## src/rtl/smbs_frame_ctrl_if.sv

```systemverilog
// Signal bundle between the serial stream source/consumers and the frame sequencer.
interface smbs_frame_ctrl_if #(
    parameter int PORT_W = 4,
    parameter int LINE_W = 2,
    parameter int SIZE_W = 6
);
    logic              serIn;
    logic              address_en;
    logic              size_en;
    logic              send_en;
    logic [PORT_W-1:0] port;
    logic [LINE_W-1:0] line;
    logic [SIZE_W-1:0] size;
    logic              busy;
    logic              frame_done;

    modport master (
        output serIn,
        input  address_en, size_en, send_en, port, line, size, busy, frame_done
    );

    modport slave (
        input  serIn,
        output address_en, size_en, send_en, port, line, size, busy, frame_done
    );
endinterface

```

## src/rtl/smbs_frame_ctrl.sv

```systemverilog
// Frame sequencer: detects the start bit, steps through address/size/payload
// phases, latches the decoded header fields and enforces an inter-frame guard gap.
module smbs_frame_ctrl #(
    parameter int PORT_W = 4,
    parameter int LINE_W = 2,
    parameter int SIZE_W = 6,
    parameter int GAP    = 1
) (
    input  logic               clk,
    input  logic               rst,
    smbs_frame_ctrl_if.slave   bus
);
    localparam int AL    = PORT_W + LINE_W;
    localparam int CW_A  = $clog2(AL + 1);
    localparam int CW_G  = $clog2(GAP + 1);
    localparam int CW_AG = (CW_A > CW_G) ? CW_A : CW_G;
    localparam int CNT_W = (SIZE_W > CW_AG) ? SIZE_W : CW_AG;

    localparam logic [CNT_W-1:0] ADDR_LAST = CNT_W'(AL - 1);
    localparam logic [CNT_W-1:0] SIZE_LAST = CNT_W'(SIZE_W - 1);
    localparam logic [CNT_W-1:0] GAP_LAST  = CNT_W'(GAP);

    typedef enum logic [2:0] {
        IDLE,
        ADDR,
        SIZE,
        PAYLOAD,
        GUARD
    } state_e;

    state_e            state_q;
    logic [CNT_W-1:0]  cnt_q;
    logic [AL-1:0]     addr_sh_q;
    logic [SIZE_W-1:0] size_sh_q;
    logic [AL-1:0]     addr_d;
    logic [SIZE_W-1:0] size_d;
    logic [PORT_W-1:0] port_q;
    logic [LINE_W-1:0] line_q;
    logic [SIZE_W-1:0] size_q;
    logic              address_en_q;
    logic              size_en_q;
    logic              send_en_q;
    logic              busy_q;
    logic              frame_done_q;

    // Shadow value including the bit currently on serIn, so the last bit lands in the load.
    assign addr_d = AL'({addr_sh_q, bus.serIn});
    assign size_d = SIZE_W'({size_sh_q, bus.serIn});

    always_ff @(posedge clk) begin
        if (state_q == ADDR) addr_sh_q <= addr_d;
        if (state_q == SIZE) size_sh_q <= size_d;
    end

    always_ff @(posedge clk) begin
        if (rst) begin
            state_q      <= IDLE;
            cnt_q        <= '0;
            port_q       <= '0;
            line_q       <= '0;
            size_q       <= '0;
            address_en_q <= 1'b0;
            size_en_q    <= 1'b0;
            send_en_q    <= 1'b0;
            busy_q       <= 1'b0;
            frame_done_q <= 1'b0;
        end else begin
            frame_done_q <= 1'b0;
            case (state_q)
                IDLE: begin
                    if (!bus.serIn) begin
                        state_q      <= ADDR;
                        cnt_q        <= '0;
                        address_en_q <= 1'b1;
                        busy_q       <= 1'b1;
                    end
                end
                ADDR: begin
                    if (cnt_q == ADDR_LAST) begin
                        {port_q, line_q} <= addr_d;
                        state_q          <= SIZE;
                        cnt_q            <= '0;
                        address_en_q     <= 1'b0;
                        size_en_q        <= 1'b1;
                    end else begin
                        cnt_q <= cnt_q + 1'b1;
                    end
                end
                SIZE: begin
                    if (cnt_q == SIZE_LAST) begin
                        size_q    <= size_d;
                        size_en_q <= 1'b0;
                        if (size_d != '0) begin
                            state_q   <= PAYLOAD;
                            cnt_q     <= CNT_W'(1);
                            send_en_q <= 1'b1;
                        end else begin
                            frame_done_q <= 1'b1;
                            if (GAP > 0) begin
                                state_q <= GUARD;
                                cnt_q   <= CNT_W'(1);
                            end else begin
                                state_q <= IDLE;
                                cnt_q   <= '0;
                                busy_q  <= 1'b0;
                            end
                        end
                    end else begin
                        cnt_q <= cnt_q + 1'b1;
                    end
                end
                PAYLOAD: begin
                    if (cnt_q == CNT_W'(size_q)) begin
                        send_en_q    <= 1'b0;
                        frame_done_q <= 1'b1;
                        if (GAP > 0) begin
                            state_q <= GUARD;
                            cnt_q   <= CNT_W'(1);
                        end else begin
                            state_q <= IDLE;
                            cnt_q   <= '0;
                            busy_q  <= 1'b0;
                        end
                    end else begin
                        cnt_q <= cnt_q + 1'b1;
                    end
                end
                GUARD: begin
                    if (cnt_q == GAP_LAST) begin
                        state_q <= IDLE;
                        cnt_q   <= '0;
                        busy_q  <= 1'b0;
                    end else begin
                        cnt_q <= cnt_q + 1'b1;
                    end
                end
                default: begin
                    state_q      <= IDLE;
                    cnt_q        <= '0;
                    address_en_q <= 1'b0;
                    size_en_q    <= 1'b0;
                    send_en_q    <= 1'b0;
                    busy_q       <= 1'b0;
                end
            endcase
        end
    end

    assign bus.address_en = address_en_q;
    assign bus.size_en    = size_en_q;
    assign bus.send_en    = send_en_q;
    assign bus.port       = port_q;
    assign bus.line       = line_q;
    assign bus.size       = size_q;
    assign bus.busy       = busy_q;
    assign bus.frame_done = frame_done_q;
endmodule

```

## src/flat_wrapper.sv

```systemverilog
// flat-port wrapper written by rule: the top's interface ports become plain ports
module smbs_frame_ctrl_flat 
#(
    parameter int PORT_W = 4,
    parameter int LINE_W = 2,
    parameter int SIZE_W = 6,
    parameter int GAP    = 1
)
  (clk, rst, bus_serIn, bus_address_en, bus_size_en, bus_send_en, bus_port, bus_line, bus_size, bus_busy, bus_frame_done);
  smbs_frame_ctrl_if #(.PORT_W(PORT_W), .LINE_W(LINE_W), .SIZE_W(SIZE_W)) bus_i ();
  input  logic clk;
  input  logic rst;
  input wire logic [$bits(bus_i.serIn)-1:0] bus_serIn;
  output wire logic [$bits(bus_i.address_en)-1:0] bus_address_en;
  output wire logic [$bits(bus_i.size_en)-1:0] bus_size_en;
  output wire logic [$bits(bus_i.send_en)-1:0] bus_send_en;
  output wire logic [$bits(bus_i.port)-1:0] bus_port;
  output wire logic [$bits(bus_i.line)-1:0] bus_line;
  output wire logic [$bits(bus_i.size)-1:0] bus_size;
  output wire logic [$bits(bus_i.busy)-1:0] bus_busy;
  output wire logic [$bits(bus_i.frame_done)-1:0] bus_frame_done;
  assign bus_i.serIn = bus_serIn;
  assign bus_address_en = bus_i.address_en;
  assign bus_size_en = bus_i.size_en;
  assign bus_send_en = bus_i.send_en;
  assign bus_port = bus_i.port;
  assign bus_line = bus_i.line;
  assign bus_size = bus_i.size;
  assign bus_busy = bus_i.busy;
  assign bus_frame_done = bus_i.frame_done;
  smbs_frame_ctrl #(.PORT_W(PORT_W), .LINE_W(LINE_W), .SIZE_W(SIZE_W), .GAP(GAP)) u_core (.clk(clk), .rst(rst), .bus(bus_i));
endmodule
```

## config.mk

```make
export PLATFORM = asap7
export DESIGN_NAME = smbs_frame_ctrl_flat
export DESIGN_NICKNAME = d
export VERILOG_FILES = /design/src/rtl/smbs_frame_ctrl_if.sv /design/src/rtl/smbs_frame_ctrl.sv /design/src/flat_wrapper.sv
export SDC_FILE = /design/constraint.sdc
export NUM_CORES = 1
export LEC_CHECK = 0
export CORE_MARGIN = 1
export CORE_UTILIZATION = 40
export CORNER = TC
export DETAILED_ROUTE_END_ITERATION = 16
export DONT_BUFFER_PORTS = 1
export PLACE_DENSITY = 0.56
export SLEW_MARGIN = 40
export SYNTH_ARGS = -nofsm -noshare
export SYNTH_HDL_FRONTEND = slang
export SYNTH_SLANG_ARGS = --single-unit
```

## constraint.sdc

```tcl
# times in ps, capacitances in fF
create_clock -name clk -period 355 [get_ports clk]
set_input_delay 0 -clock clk [delete_from_list [all_inputs] [get_ports clk]]
set_output_delay 0 -clock clk [all_outputs]
set_load 5 [all_outputs]
```

==> impl_results.md <==
* Root Buffer: BUFx2
* Hpwl dp at 359 um
* RSZ-0062 raised after global routing: no
* Post-Syn Nets at 223
* Post-DRT Antenna Nets at 0
* CP Launch Type: register
* Worst R2R Path Depth at 5
* Share of cells above drive strength 1 at 0.344
* Insertion delay to the later sink of the worst-skew pair at 53 ps
* Max VDD drop at 3110 uV
* Critical-path top delay cell: DFFHQNx1
* Reg2reg end: u_core.state_q[1]
* Yosys top cell by area: DFFHQNx1
* Slowest stage delay, CP at 90 ps
* Highest net fanout along the worst path at 9
* Setup_tns at 0 ps
* Post-route setup slack at 47.1 ps
* Syn. warnings at 1
* DRC at 0
* Vias per inst at 6.31
* Syn Std Cell Area at 27.8 sq um
* FF+latch count, synth at 36
* First-pass GRT wire length at 804 um
* Critical path endpoint category: register
* Crit-path most repeated cell: OR5x1
* Layout Skew at 4.81 ps
* Crit path kind: reg2reg
* Dominant synthesized flop cell: DFFHQNx1
* Cells after synthesis at 220
* # diodes at 0
* Iter 0 DRT Violations at 24
* Crit path max-delay family: simple AND/OR/NAND/NOR gates
* Async S/R FF share, synth at 0
* CP required at 405 ps
* Number of setup violations in the final report at 0
* Critical path origin: u_core.cnt_q[3]
* Port Buffer Count at 0
* Final Critical Period at 308 ps
* RR Startpoint: u_core.cnt_q[3]
* Register area share after synthesis at 0.377
* Period Utilization, post-route at 0.867
* CTS H-tree depth at 2
* Boundary Pins at 20
* Status: finished, final reports clean
* Routed length per instance at 1.74 um
* Via Count at 1792
* Gp weighted congestion at 0.539
* Worst slew margin at 0.564
* Final hold vios at 0
* Die width at 10.3 um
* Synth area leaders: DFFHQNx1 (38%), OA211x2 (8.8%), NAND2x1 (7.2%)
* M2 wire length at 233 um
* Most common cell in the netlist: DFFHQNx1
* Site row count at 30
* Area fraction of the dominant cell type after synthesis at 0.377
* P&R area growth vs syn at 7.07%
* Final nets at 226
* Leakage at 0.0257 uW
* Least-Margin Pin Slew at 140 ps
* Die area at 107 sq um
* Starting density of the core at 0.416
* Hold Path Class: in2reg
* Grt ovf at 0
* Fmax at 3250 MHz
* Power Density at 14400 nW/um^2
* M3 wire length at 212 um
* GRT Util Overall at 0.0581
* Crit-path cells: NAND2x2, OR5x1, AO32x1, OR5x1, OA211x2
* Drt total wl at 493 um
* Resized cells post-CTS at 0
* Sink Count at 36
* WP data arrival at 358 ps
* Setup bufs post-CTS at 0
* Setup slack, reg-to-reg at 47 ps
* CP Depth at 5
* Core area at 66.9 sq um
* Number of global-route vias before repair at 1656
* Pre-Repair DR Iteration Count at 2
* CTS tree: done
* CP Buf/Inv Count at 0
* Pins Over Slew Limit at 0
* Routed length on M4 at 36 um
* Place WS at 55.2 ps
* Syn Area/Cell at 0.127 sq um
* CTS Buf Count at 5
* Synth cell count leaders: DFFHQNx1 (36), INVx1 (29), NAND2x1 (23), OA211x2 (21), AND2x2 (15)
* Synth unique cells at 28
* Longest Clk Path Bufs at 2
* Largest net degree at the start of global routing at 23
* Die Height at 10.3 um
* CTS clk-pin slew, worst paths at 36 ps
* CTS Hold Buffers Added at 9
* Critical path endpoint: u_core.state_q[1]
* Max Cap Viol at 0
-- sequential cells by signal, summed over array words and instances, names as in the netlist, 2 cells and up --
signal / count
u_core.cnt_q: 6
u_core.addr_sh_q: 5
u_core.bus.line: 2
u_core.bus.size: 6
u_core.size_sh_q: 5
u_core.bus.port: 4
u_core.state_q: 3
-- area by class of cell --
cell class              instances  area, sq um
clock buffers                   7        0.598
repair buffers                 11        0.831
multi-input cells             140         14.8
clock inverters                 1       0.0729
fillers                       350         37.1
well taps                      60         1.75
inverters                      29         1.27
flip-flops and latches         36         10.5
-- through the flow --
stage               hold slack (ps)  area, sq um  power [uW]  utilization  std cells
floorplan                      22.3         27.8         351            -        220
global placement              -2.65         28.5         362        0.425        267
detailed placement            -2.06         28.5         362        0.425        267
CTS                            2.04         29.8         432        0.445        284
global route                   5.86         29.8         445        0.445        284
finish                         1.82         29.8         430        0.445        284
-- metal layers --
| layer | GRT usage | vias to the layer above | part of all wire |
|---|---|---|---|
| M7 | 0 | - | 0 |
| M1 | - | 753 | - |
| M2 | 0.146 | 960 | 0.47 |
| M4 | 0.0232 | 11 | 0.073 |
| M3 | 0.102 | 68 | 0.43 |
| M5 | 0.0136 | 0 | 0.020 |
| M6 | 0 | 0 | 0 |
-- how the worst min path moves through the flow --
stage	startpoint	endpoint	slack [ps]	cells after the start
6_report	rst	u_core.cnt_q[2]	2	3
5_1_grt	rst	u_core.cnt_q[2]	6	3
4_1_cts	rst	u_core.cnt_q[2]	2	3
3_5_place_dp	rst	u_core.state_q[0]	-2	1
3_3_place_gp	rst	u_core.state_q[0]	-3	1
2_1_floorplan	rst	u_core.state_q[0]	22	2
-- layout by cell type, fill, tap and decap left out --
master    instances
OR4x2             1
AOI211x1          4
AND2x2           15
OA211x2          21
OR5x2             1
AOI21x1           9
AO21x1            5
OR2x2             2
OA21x2            9
INVx1            29
OR3x1            10
XOR2x2            1
AND4x1            5
AND5x1            2
DFFHQNx1         36
BUFx3             2
INVx3             1
NAND3x1           1
AO32x1            3
AOI22x1           1
BUFx4f            2
BUFx2            14
NAND2x2           1
OR5x1             3
XNOR2x2           7
NAND2x1          23
OAI21x1           1
AND3x1            6
NOR2x1            9
-- worst reg2reg max path, stage delays in order, from the launching register on --
cell and delay (ps):
DFFHQNx1 90, NAND2x2 16, OR5x1 73, AO32x1 46
OR5x1 45, OA211x2 36
-- where the power goes --
part           total (uW)  switching, uW  leakage, uW  internal [uW]
clock network        67.3           41.6     0.000691           25.7
registers             194           31.7      0.00797            162
logic                 169           85.8       0.0170           82.7
total                 430            159       0.0257            271
-- cells by family after synthesis --
group | Yosys count | synth area share
buffers and inverters | 44 | 0.0917
and+or+nand+nor | 79 | 0.263
DFF | 36 | 0.377
AOI/OAI and AO/OA | 53 | 0.222
xor gates and xnor gates | 8 | 0.0461
Power figures use the tool's default switching activity.
